File: src/rtl/game_judge_ctrl.sv
// game_judge_ctrl: sequential tic-tac-toe judge. It walks a 9:1 cell mux to
// capture the board, then checks one of the eight lines per cycle. It reports
// the winner, a draw, or an illegal board after a fixed 18-cycle latency.
module game_judge_ctrl #(
  parameter logic [15:0] P1_CODE = 16'd1,
  parameter logic [15:0] P2_CODE = 16'd2
) (
  input  logic        clk,
  input  logic        rst_n,
  input  logic        start,
  input  logic [15:0] cell_data,
  output logic [3:0]  sel,
  output logic        busy,
  output logic        done,
  output logic [1:0]  winner,
  output logic [2:0]  win_line,
  output logic        draw,
  output logic        err
);

  typedef enum logic [1:0] {
    IDLE  = 2'd0,
    SCAN  = 2'd1,
    CHECK = 2'd2,
    DONE  = 2'd3
  } state_t;

  state_t      state_q, state_d;
  logic [3:0]  sel_q, sel_d;
  logic [2:0]  chk_q, chk_d;        // line index under evaluation in CHECK
  logic [8:0]  p1_q, p1_d;          // per-cell occupancy masks
  logic [8:0]  p2_q, p2_d;
  logic [1:0]  winner_q, winner_d;
  logic [2:0]  win_line_q, win_line_d;
  logic        draw_q, draw_d;
  logic        err_q, err_d;

  logic [8:0]  mask;
  logic        p1_win, p2_win;
  logic [1:0]  line_owner;

  // Cell membership of each line, in the fixed evaluation order.
  function automatic logic [8:0] line_mask(input logic [2:0] idx);
    case (idx)
      3'd0:    line_mask = 9'b000_000_111;  // cells 0,1,2
      3'd1:    line_mask = 9'b000_111_000;  // cells 3,4,5
      3'd2:    line_mask = 9'b111_000_000;  // cells 6,7,8
      3'd3:    line_mask = 9'b001_001_001;  // cells 0,3,6
      3'd4:    line_mask = 9'b010_010_010;  // cells 1,4,7
      3'd5:    line_mask = 9'b100_100_100;  // cells 2,5,8
      3'd6:    line_mask = 9'b100_010_001;  // cells 0,4,8
      default: line_mask = 9'b001_010_100;  // cells 2,4,6
    endcase
  endfunction

  assign mask       = line_mask(chk_q);
  assign p1_win     = ((p1_q & mask) == mask);
  assign p2_win     = ((p2_q & mask) == mask);
  assign line_owner = p1_win ? 2'b01 : (p2_win ? 2'b10 : 2'b00);

  // State and datapath registers; reset clears everything including the board.
  always_ff @(posedge clk or negedge rst_n) begin
    if (!rst_n) begin
      state_q    <= IDLE;
      sel_q      <= 4'd0;
      chk_q      <= 3'd0;
      p1_q       <= 9'd0;
      p2_q       <= 9'd0;
      winner_q   <= 2'b00;
      win_line_q <= 3'd0;
      draw_q     <= 1'b0;
      err_q      <= 1'b0;
    end else begin
      state_q    <= state_d;
      sel_q      <= sel_d;
      chk_q      <= chk_d;
      p1_q       <= p1_d;
      p2_q       <= p2_d;
      winner_q   <= winner_d;
      win_line_q <= win_line_d;
      draw_q     <= draw_d;
      err_q      <= err_d;
    end
  end

  // Next-state and result update logic.
  always_comb begin
    state_d    = state_q;
    sel_d      = sel_q;
    chk_d      = chk_q;
    p1_d       = p1_q;
    p2_d       = p2_q;
    winner_d   = winner_q;
    win_line_d = win_line_q;
    draw_d     = draw_q;
    err_d      = err_q;

    case (state_q)
      IDLE: begin
        if (start) begin
          state_d    = SCAN;
          sel_d      = 4'd0;
          chk_d      = 3'd0;
          winner_d   = 2'b00;
          win_line_d = 3'd0;
          draw_d     = 1'b0;
          err_d      = 1'b0;
        end
      end

      SCAN: begin
        // Unknown codes count as empty but flag the board as illegal.
        for (int i = 0; i < 9; i++) begin
          if (sel_q == 4'(i)) begin
            p1_d[i] = (cell_data == P1_CODE);
            p2_d[i] = (cell_data == P2_CODE);
          end
        end
        if ((cell_data != P1_CODE) && (cell_data != P2_CODE) &&
            (cell_data != 16'd0)) begin
          err_d = 1'b1;
        end
        if (sel_q == 4'd8) begin
          state_d = CHECK;
          sel_d   = 4'd0;
          chk_d   = 3'd0;
        end else begin
          sel_d = sel_q + 4'd1;
        end
      end

      CHECK: begin
        // First winning line sticks; a later win by the other player is illegal.
        if (line_owner != 2'b00) begin
          if (winner_q == 2'b00) begin
            winner_d   = line_owner;
            win_line_d = chk_q;
          end else if (winner_q != line_owner) begin
            err_d = 1'b1;
          end
        end
        if (chk_q == 3'd7) begin
          state_d = DONE;
          draw_d  = (winner_d == 2'b00) && ((p1_q | p2_q) == 9'h1FF) && !err_d;
        end else begin
          chk_d = chk_q + 3'd1;
        end
      end

      default: begin
        state_d = IDLE;
      end
    endcase
  end

  assign sel      = sel_q;
  assign busy     = (state_q == SCAN) || (state_q == CHECK);
  assign done     = (state_q == DONE);
  assign winner   = winner_q;
  assign win_line = win_line_q;
  assign draw     = draw_q;
  assign err      = err_q;

endmodule

File: config.mk
export PLATFORM = ihp-sg13g2
export DESIGN_NAME = game_judge_ctrl
export DESIGN_NICKNAME = d
export VERILOG_FILES = /design/src/rtl/game_judge_ctrl.sv
export SDC_FILE = /design/constraint.sdc
export NUM_CORES = 1
export LEC_CHECK = 0
export ABC_AREA = 1
export BUFFER_PORTS_ARGS = -buffer_cell sg13g2_buf_2
export CAP_MARGIN = 0
export CORE_ASPECT_RATIO = 0.7
export CORE_MARGIN = 20
export CORE_UTILIZATION = 30
export CTS_BUF_LIST = sg13g2_buf_8
export DETAILED_ROUTE_END_ITERATION = 6
export PLACE_DENSITY = 0.51
export SLEW_MARGIN = 10
export SYNTH_ARGS = -nofsm -noshare
export SYNTH_HDL_FRONTEND = slang
export SYNTH_SLANG_ARGS = --single-unit
File: constraint.sdc
create_clock -name clk -period 1.4 [get_ports clk]
set_input_delay 0.28 -clock clk [delete_from_list [all_inputs] [get_ports clk]]
set_output_delay 0.28 -clock clk [all_outputs]
set_load 0.005 [all_outputs]
File: ihp-sg13g2_excerpts/config.mk
# Some lines of ihp-sg13g2/config.mk
# A value set with ?= is a default, which the design's own settings replace.
export DONT_USE_CELLS += \
sg13g2_lgcp_1 \
sg13g2_sighold \
sg13g2_slgcp_1 \
sg13g2_dfrbp_2
export IO_PLACER_V ?= Metal2
export IO_PLACER_H ?= Metal3
export MIN_ROUTING_LAYER    ?= Metal2
export MAX_ROUTING_LAYER    ?= Metal5
File: ihp-sg13g2_excerpts/tech.lef
# Some lines of ihp-sg13g2/lef/sg13g2_tech.lef
LAYER Metal1
  TYPE ROUTING ;
  DIRECTION HORIZONTAL ;
  PITCH 0.42 ;
  WIDTH 0.16 ;
END Metal1
LAYER Metal2
  TYPE ROUTING ;
  DIRECTION VERTICAL ;
  PITCH 0.48 ;
  WIDTH 0.20 ;
END Metal2
LAYER Metal3
  TYPE ROUTING ;
  DIRECTION HORIZONTAL ;
  PITCH 0.42 ;
  WIDTH 0.20 ;
END Metal3
LAYER Metal4
  TYPE ROUTING ;
  DIRECTION VERTICAL ;
  PITCH 0.48 ;
  WIDTH 0.20 ;
END Metal4
LAYER Metal5
  TYPE ROUTING ;
  DIRECTION HORIZONTAL ;
  PITCH 0.42 ;
  WIDTH 0.20 ;
END Metal5
# Some lines of ihp-sg13g2/lef/sg13g2_stdcell.lef
SITE CoreSite
  CLASS CORE ;
  SIZE 0.48 BY 3.78 ;
END CoreSite
File: ihp-sg13g2_excerpts/setRC.tcl
# Some lines of ihp-sg13g2/setRC.tcl
# Resistance in kohm and capacitance in pF, per um of wire. Final timing uses extracted values instead.
set_layer_rc -layer Metal2 -resistance 2.53519E-03 -capacitance 1.69121E-04
set_layer_rc -layer Metal3 -resistance 1.54329E-03 -capacitance 1.82832E-04
set_layer_rc -layer Metal4 -resistance 6.31424E-04 -capacitance 1.66454E-04
set_layer_rc -layer Metal5 -resistance 6.84051E-04 -capacitance 8.57431E-05
set_wire_rc -signal -resistance 2.07259E-03 -capacitance 1.73072E-04
set_wire_rc -clock -resistance 2.48603E-03 -capacitance 1.44812E-04
File: ihp-sg13g2_excerpts/cells.lib
/* Parts of the Liberty data used for synthesis and timing (excerpt, values as in the source).
   Cells: for some kinds of gate, the type with the most instances after synthesis. It also covers
   part of the worst setup path after layout. Some of that path's arcs have their delay table, with
   only the index points near the path's slews and loads. Other cells, attributes and tables are
   omitted. */
/* ihp-sg13g2/lib/sg13g2_stdcell_typ_1p20V_25C.lib */
library (sg13g2_stdcell_typ_1p20V_25C) {
  delay_model : table_lookup;
  capacitive_load_unit (1,pf);
  leakage_power_unit : "1pW";
  time_unit : "1ns";
  voltage_unit : "1V";
  nom_temperature : 25;
  nom_voltage : 1.2;
  operating_conditions (sg13g2_stdcell_typ_1p20V_25C) {
    process : 1;
    temperature : 25;
    voltage : 1.2;
  }
  lu_table_template (TIMING_DELAY_7x7ds1) {
    variable_1 : input_net_transition;
    variable_2 : total_output_net_capacitance;
  }
  cell (sg13g2_buf_2) {
    area : 9.072;
    pin (X) {
      direction : "output";
      function : "A";
      timing () {
        related_pin : "A";
        timing_sense : positive_unate;
        timing_type : combinational;
        cell_rise (TIMING_DELAY_7x7ds1) {
          index_1 ("0.0966, 0.174, 0.3294");
          index_2 ("0.001, 0.0468, 0.078");
          values ( \
            "0.0935084, 0.164723, 0.20844", \
            "0.117733, 0.190429, 0.234213", \
            "0.152792, 0.229717, 0.272788" \
          );
        }
      }
    }
    pin (A) {
      direction : "input";
      capacitance : 0.00261926;
      rise_capacitance : 0.002663;
      fall_capacitance : 0.00257552;
    }
  }
  cell (sg13g2_dfrbpq_1) {
    area : 48.9888;
    cell_leakage_power : 510.516;
    pin (Q) {
      direction : "output";
      function : "IQ";
      timing () {
        related_pin : "CLK";
        timing_sense : non_unate;
        timing_type : rising_edge;
        cell_rise (TIMING_DELAY_7x7ds1) {
          index_1 ("0.0186, 0.0966, 0.174");
          index_2 ("0.0234, 0.039, 0.0648");
          values ( \
            "0.221556, 0.264872, 0.336742", \
            "0.259702, 0.303134, 0.374646", \
            "0.28525, 0.328671, 0.400172" \
          );
        }
      }
    }
    pin (CLK) {
      direction : "input";
      capacitance : 0.00276968;
      rise_capacitance : 0.00296935;
      fall_capacitance : 0.00253673;
    }
    pin (D) {
      direction : "input";
      capacitance : 0.00141962;
      rise_capacitance : 0.00140953;
      fall_capacitance : 0.00142972;
    }
    pin (RESET_B) {
      direction : "input";
      capacitance : 0.00508666;
      rise_capacitance : 0.00509659;
      fall_capacitance : 0.00507838;
    }
    ff (IQ,IQN) {
      clear : "RESET_B'";
      clocked_on : "CLK";
      next_state : "D";
    }
  }
  cell (sg13g2_nand2_1) {
    area : 7.2576;
    cell_leakage_power : 81.2456;
    pin (Y) {
      direction : "output";
      function : "!(A*B)";
      timing () {
        related_pin : "A";
        timing_sense : negative_unate;
        timing_type : combinational;
        cell_fall (TIMING_DELAY_7x7ds1) {
          index_1 ("0.0186, 0.0966, 0.174");
          index_2 ("0.001, 0.0234");
          values ( \
            "0.0301493, 0.124142", \
            "0.0529312, 0.165599", \
            "0.0657727, 0.201198" \
          );
        }
      }
      timing () {
        related_pin : "B";
        timing_sense : negative_unate;
        timing_type : combinational;
        cell_rise (TIMING_DELAY_7x7ds1) {
          index_1 ("0.0186, 0.0966, 0.174");
          index_2 ("0.001, 0.0234");
          values ( \
            "0.0264791, 0.090237", \
            "0.0522366, 0.133473", \
            "0.0659379, 0.1681" \
          );
        }
      }
    }
    pin (A) {
      direction : "input";
      capacitance : 0.00288593;
      rise_capacitance : 0.00292764;
      fall_capacitance : 0.00284422;
    }
    pin (B) {
      direction : "input";
      capacitance : 0.00297812;
      rise_capacitance : 0.00309603;
      fall_capacitance : 0.0028602;
    }
  }
  cell (sg13g2_nor2_1) {
    area : 7.2576;
    cell_leakage_power : 82.9235;
    pin (Y) {
      direction : "output";
      function : "!(A+B)";
    }
    pin (A) {
      direction : "input";
      capacitance : 0.00304068;
      rise_capacitance : 0.00301218;
      fall_capacitance : 0.00306918;
    }
    pin (B) {
      direction : "input";
      capacitance : 0.00291906;
      rise_capacitance : 0.00299277;
      fall_capacitance : 0.00284534;
    }
  }
  cell (sg13g2_nor2_2) {
    area : 10.8864;
    pin (Y) {
      direction : "output";
      function : "!(A+B)";
      timing () {
        related_pin : "A";
        timing_sense : negative_unate;
        timing_type : combinational;
        cell_rise (TIMING_DELAY_7x7ds1) {
          index_1 ("0.0186, 0.0966");
          index_2 ("0.001, 0.0234");
          values ( \
            "0.0393946, 0.106203", \
            "0.0627281, 0.136898" \
          );
        }
      }
    }
    pin (A) {
      direction : "input";
      capacitance : 0.00580332;
      rise_capacitance : 0.0057576;
      fall_capacitance : 0.00584904;
    }
    pin (B) {
      direction : "input";
      capacitance : 0.00560432;
      rise_capacitance : 0.00575112;
      fall_capacitance : 0.00545751;
    }
  }
  cell (sg13g2_o21ai_1) {
    area : 9.072;
    pin (Y) {
      direction : "output";
      function : "!((A1+A2)*B1)";
      timing () {
        related_pin : "A2";
        timing_sense : negative_unate;
        timing_type : combinational;
        cell_rise (TIMING_DELAY_7x7ds1) {
          index_1 ("0.0966, 0.174");
          index_2 ("0.001, 0.0234, 0.039");
          values ( \
            "0.0878974, 0.251992, 0.359716", \
            "0.108542, 0.286795, 0.394957" \
          );
        }
      }
    }
    pin (A1) {
      direction : "input";
      capacitance : 0.00337155;
      rise_capacitance : 0.00346418;
      fall_capacitance : 0.00327892;
    }
    pin (A2) {
      direction : "input";
      capacitance : 0.0033406;
      rise_capacitance : 0.00352754;
      fall_capacitance : 0.00315366;
    }
    pin (B1) {
      direction : "input";
      capacitance : 0.00320963;
      rise_capacitance : 0.00329962;
      fall_capacitance : 0.00311964;
    }
  }
}
---- Word-level counts from Yosys, hierarchy flattened ----
Cells that the tools add are included.
storage, ports and cells
  flip-flop bits (word level) ............. 34
  output and inout bits ................... 13
operators by class
  $add $sub $neg .......................... 2
  equality and inequality tests ........... 33
  multiplexer cells ....................... 31
  bitwise operators ....................... 3
  reduce and logical (&&, ||, !) cells .... 32
operators by type and width
  operator               number
  $pmux W9 S7            1
  $reduce_and A2 Y1      11
  $and A9 B9 Y9          2
  $eq A9 B9 Y1           2
  $mux W2                9
  $eq A16 B1 Y1 const B  1
  $eq A16 B2 Y1 const B  1
  $eq A4 B3 Y1 const B   4
  $ne A16 B1 Y1 const B  1
  $ne A16 B2 Y1 const B  1
  $reduce_bool A16 Y1    1
  $mux W3                5
  $ne A2 B2 Y1 const B   7
  $eq A3 B3 Y1 const B   4
  $eq A9 B9 Y1 const B   1
  $or A9 B9 Y9           1
  $pmux W3 S3            1
  $reduce_and A3 Y1      3
  $eq A4 B2 Y1 const B   2
  $mux W4                2
  $pmux W4 S2            1
  $reduce_and A4 Y1      2
  $mux W1                7
  $eq A3 B2 Y1 const B   2
  other kinds (21)       29

---- Logic depth before layout (Yosys ltp) ----
  depth in word-level cells ............... 15
  mapped depth ............................ 14
  gate-level depth less buffers ........... 13

---- Worst setup path before layout ----
Ideal clock, no wire load.
  kind .................................... input to register
  from .................................... in cell_data[8]
  to ...................................... reg err_q, in the netlist err
  data arrival time ....................... 921 ps
  required time ........................... 1280 ps
  setup slack ............................. 358 ps
  cell stages on the path ................. 8
  buffers on the path ..................... 1
  path through ............................ or2_1 nor4_2 nand3_1 buf_4 nand2_1 nor2_1 o21ai_1 nand2_1
on the way
  cells in the longest elaborated chain, start to end .. 5
  elaborated cells between the ends (all ways) .. 7
ends and longest elaborated chain
  element                                                line  text
  start, declared                                        11    input logic [15:0] cell_data,
  $ne A16 B1 Y1 / $ne A16 B2 Y1 (equally long branches)  119   if ((cell_data != P1_CODE) && (cell_data != P2_CODE) &&
  $logic_and A1 B1 Y1                                    119
  $logic_and A1 B1 Y1 (*)                                119
  $ne A2 B2 Y1 (no source line) (*)                      n/a
  $reduce_and A3 Y1 (no source line) (*)                 n/a
  end signal, assigned                                   82    err_q <= err_d;
  end, declared                                          36    logic err_q, err_d;
Mark *: on every way between the ends. The rest lies on a longest branch, timed or not.
A chain may end at the register's enable or synchronous reset.

---- Final worst setup path ----
  from .................................... reg chk_q[1]
  to ...................................... reg err_q, in the netlist err
on the way
  cells in the longest elaborated chain, start to end .. 12
  elaborated cells between the ends (all ways) .. 21
ends and longest elaborated chain
  element                                     line  text
  start, declared                             30    logic [2:0] chk_q, chk_d;
  start signal, assigned                      76    chk_q <= chk_d;
  $eq A3 B3 Y1, or another cell as far along  44    case (idx)
  $pmux W9 S7 (*)                             44
  $and A9 B9 Y9                               58    assign p2_win = ((p2_q & mask) == mask);
  $eq A9 B9 Y1                                58
  $mux W2                                     59    assign line_owner = p1_win ? 2'b01 : (p2_win ? 2'b10 : 2'b00);
  $mux W2 (*)                                 59
  $ne A2 B2 Y1                                138   end else if (winner_q != line_owner) begin
  $mux W1                                     138
  $mux W1                                     135   if (winner_q == 2'b00) begin
  $mux W1 (*)                                 134   if (line_owner != 2'b00) begin
  $mux W1 (*)                                 98    case (state_q)
  $pmux W1 S3 (*)                             98
Mark *: on every way between the ends. The rest lies on a longest branch, timed or not. The select of a mux whose other input is x is not followed.

---- The excerpt's cells in the synthesized netlist ----
cells by type
  cell type         number  area of all instances (sq um)
  nand2_1           70      508.0
  dfrbpq_1          34      1665.6
  nor2_1            31      225.0
  o21ai_1           24      217.7
  nor2_2            6       65.3
  other types (19)  110     1001.4
  total             275     3683.1

---- Worst setup path after layout, arc by arc ----
Extracted parasitics: loads include the wires, and delays are computed at the effective capacitance, not at the whole load.
launch
  kind .................................... register to register
  clock arrival at the launching flip-flop .. 0.1732 ns
arc by arc
  cell type  timing arc  edge in and out  wire delay to the input (ns)  slew at the input (ns)  load (pF)  arc delay (ns)
  dfrbpq_1   CLK to Q    rise to rise     0.0000                        0.0283                  0.0488     0.2968
  buf_2      A to X      rise to rise     0.0004                        0.2024                  0.0241     0.1611
  nand3_1    C to Y      rise to fall     0.0002                        0.0636                  0.0084     0.1180
  nand2_1    B to Y      fall to rise     0.0001                        0.0977                  0.0119     0.0920
  nor2_1     B to Y      rise to fall     0.0001                        0.0718                  0.0064     0.0530
  nor2_2     A to Y      fall to rise     0.0000                        0.0381                  0.0132     0.0824
  nand3_1    A to Y      rise to fall     0.0001                        0.0907                  0.0124     0.1422
  o21ai_1    A2 to Y     fall to rise     0.0002                        0.1289                  0.0038     0.1180
  nand2_1    A to Y      rise to fall     0.0000                        0.0889                  0.0040     0.0654
  nand2_1    A to Y      fall to rise     0.0000                        0.0465                  0.0018     0.0329
end of the path
  data arrival time ....................... 1.3364 ns
  required time ........................... 1.4583 ns
  setup slack ............................. 0.1220 ns

==> impl_results.md <==
* Clk sinks at 34
* CTS tree: built
* Remaining global-route overflow at 0
* Fin util at 36.87%
* Crit. End Element: flop
* Metal3 GRT Util at 9.988%
* Worst EP required at 1.46 ns
* Largest net degree at the start of global routing at 9
* Top_reg_cell synth: dfrbpq_1
* Clk_skew at 0.005400 ns
* Filler cells at 789
* Residual DRC count at 0
* R2R depth at 9
* Port Buffers at 31
* Unrepaired setup endpoints after global routing: false
* Drt initial violations at 51
* First-pass GRT wire length at 12410 um
* Overall die height at 132.7 um
* Reg-to-reg startpoint: chk_q[1]$_DFFE_PN0P_
* Proportion of layout cells with a drive suffix above 1 at 21.15%
* Overall Power at 4.048 mW
* Most frequent cell after synthesis: nand2_1
* Effective utilization at floorplan at 32.09%
* Pleak at 463.1 nW
* Hold path cells at 2
* IO Pins at 32
* Worst-margin pin slew at 0.2561 ns
* PwrDens at 956.8 nW/um2
* Synth top cells by count: nand2_1 (70), dfrbpq_1 (34), inv_1 (31), nor2_1 (31), nand3_1 (28)
* Hold violation count in the final report at 0
* CTS buffer count at 9
* Core area at 11480 um2
* CP Max Fanout at 6
* Area of the multi-input gates at 1711 um2
* Syn Area/Cell at 13.39 um2
* TNS Setup at 0 ns
* Final worst path period need at 1.278 ns
* Area of the die at 22880 um2
* Area added between synthesis and finish at 14.88%
* Max-slew violation count at 0
* Clock Path Buffers at 2
* Seq cells post-synth at 34
* Gr usage total at 4.994%
* Post-CTS setup buffers at 0
* RD Place Congestion at 0.5086
* Startpoint type of the worst setup path: flop
* Most used routing layer: Metal3
* Critical path class: flop to flop
* Crit path DAT at 1.34 ns
* Crit path top cell by count: nand2_1
* Detail Route Antenna Nets at 0
* Area leader, netlist: dfrbpq_1
* Worst reg2reg setup slack at 0.12 ns
* Slew HR at 89.78%
* H-tree depth at 3
* HP Class: flop to flop
* Rows at 23
* Routed WL at 7912 um
* Antenna Cells at 0
* Tap cells at 0
* Final #Nets at 346
* Pre-CTS setup slack at 0.09430 ns
* Cell variety after synth at 24
* Crit-path slowest cell: dfrbpq_1
* FMAX at 782.4 MHz
* GRT Metal4 Usage at 0.03945%
* Synthesis Warnings at 1
* Vias/cell at 5.592
* Synth top area cells: dfrbpq_1 (45%), nand2_1 (14%), nand3_1 (6.9%)
* Max cap viols at 0
* CTS root buf: buf_8
* Latest clock arrival within the worst-skew pair at 0.17 ns
* Max-fanout violation count at 0
* Part of the Yosys area used for sequential elements at 45.22%
* Die X at 172.4 um
* Initial antenna violation count at 0
* Vias at 1851
* Setup slack after layout at 0.1220 ns
* Placed insts at 317
* Worst vdd ir at 10.71 mV
* Detailed-placement wirelength estimate at 6445 um
* Mapped Area at 3683 um2
* FF+latch area at 1667 um2
* Hold_sp: p2_q[1]$_DFFE_PN0P_
* Metal2 Track Usage GR at 9.763%
* Crit-path max cell delay at 0.30 ns
* Cells along the critical path: buf_2 > nand3_1 > nand2_1 > nor2_1 > nor2_2 > nand3_1 > o21ai_1 > nand2_1 > nand2_1
* Finished Layout Cells at 331
* Top-area cell type share of the netlist area at 45.22%
* Hold endpoint: p2_q[1]$_DFFE_PN0P_
* Drt pass-1 iters at 4
* Period utilisation layout at 91.29%
* Vias in the first global route at 1975
* Synth Net Count at 294
* Status: finished, final reports clean
* Routed wire per std cell at 23.90 um
* Cells after Synth at 275
* Count of final setup violators at 0
* Clk pin slew, worst setup/hold paths at 0.03 ns
* Reg2reg end: err$_DFFE_PN0P_
-- final cells by class --
| type | instances | area share, % |
|---|---|---|
| multi-input cells | 201 | 40.44 |
| flip-flops and latches | 34 | 39.41 |
| repair buffers | 44 | 9.091 |
| inverters | 37 | 5.274 |
| clock buffers | 9 | 5.017 |
| clock inverters | 6 | 0.7719 |
-- per-layer routing --
metal	share of wire, %	wire length [um]	up-vias
Metal1	-	-	1016
Metal2	45	3556	801
Metal3	53	4177	28
Metal4	1.4	107	6
Metal5	0.90	71	-
-- per-stage QoR --
step / area (um2) / hold slack [ns]
after floorplan: 3683 / 0.2679
after global placement: 3992 / 0.2781
after global routing: 4231 / 0.3005
after CTS: 4237 / 0.2904
final: 4231 / 0.2879
after detailed placement: 3992 / 0.2825
-- state kept, by name (all words and copies together) (netlist names) --
signal	flops
win_line	3
state_q	2
p1_q	9
sel	4
chk_q	3
draw	1
winner	2
p2_q	9
err	1
-- cells in the final DEF, fill, tap and decap left out --
master / count
nand4_1: 2
and3_1: 1
xor2_1: 1
nor2_1: 31
buf_2: 32
nand2_1: 70
or2_1: 1
nor2_2: 6
a21oi_1: 6
inv_1: 37
nor2b_1: 1
inv_8: 1
buf_8: 9
dfrbpq_1: 33
a21oi_2: 1
buf_4: 1
dfrbpq_2: 1
o21ai_1: 24
nand3_1: 28
buf_1: 11
inv_2: 5
nor3_1: 8
nor4_2: 1
a22oi_1: 3
nand2b_1: 4
nand2_2: 13
-- timing repair --
action | 4_1_cts | 5_1_grt
resized for setup | 0 | 1
setup endpoints to repair | 0 | 2
hold buffers | 0 | 0
-- cell families (layout without fill, tap and decap cells) --
group	after synthesis	in the layout	share of synthesized area [%]
xor+xnor	1	1	0.3941
compound gates	34	34	8.667
flops	34	34	45.22
simple gates	166	166	37.39
buf+inv	40	96	8.325
-- critical path, delay by kind of cell, from the launching register on --
| family | cells | cell delay (ns) |
|---|---|---|
| AOI/OAI and AO/OA | 1 | 0.12 |
| and+or+nand+nor | 7 | 0.58 |
| buffers and inverters | 1 | 0.16 |
| DFF | 1 | 0.30 |
-- report_power, final --
group | switching (mW) | total (mW) | internal [mW]
clock network | 0.300 | 0.784 | 0.484
logic | 0.837 | 1.29 | 0.458
registers | 0.187 | 1.97 | 1.78
-- worst max path at each step --
stage / start / to / slack, ns / depth (start not counted)
2_1_floorplan: cell_data[8] / err$_DFFE_PN0P_ / 0.36 / 8
3_3_place_gp: chk_q[0]$_DFFE_PN0P_ / draw$_DFFE_PN0P_ / 0.08 / 11
3_5_place_dp: chk_q[0]$_DFFE_PN0P_ / draw$_DFFE_PN0P_ / 0.09 / 11
4_1_cts: chk_q[0]$_DFFE_PN0P_ / draw$_DFFE_PN0P_ / 0.08 / 11
5_1_grt: chk_q[1]$_DFFE_PN0P_ / err$_DFFE_PN0P_ / 0.01 / 9
6_report: chk_q[1]$_DFFE_PN0P_ / err$_DFFE_PN0P_ / 0.12 / 9
Note: power is estimated with default switching activity, not from simulation.
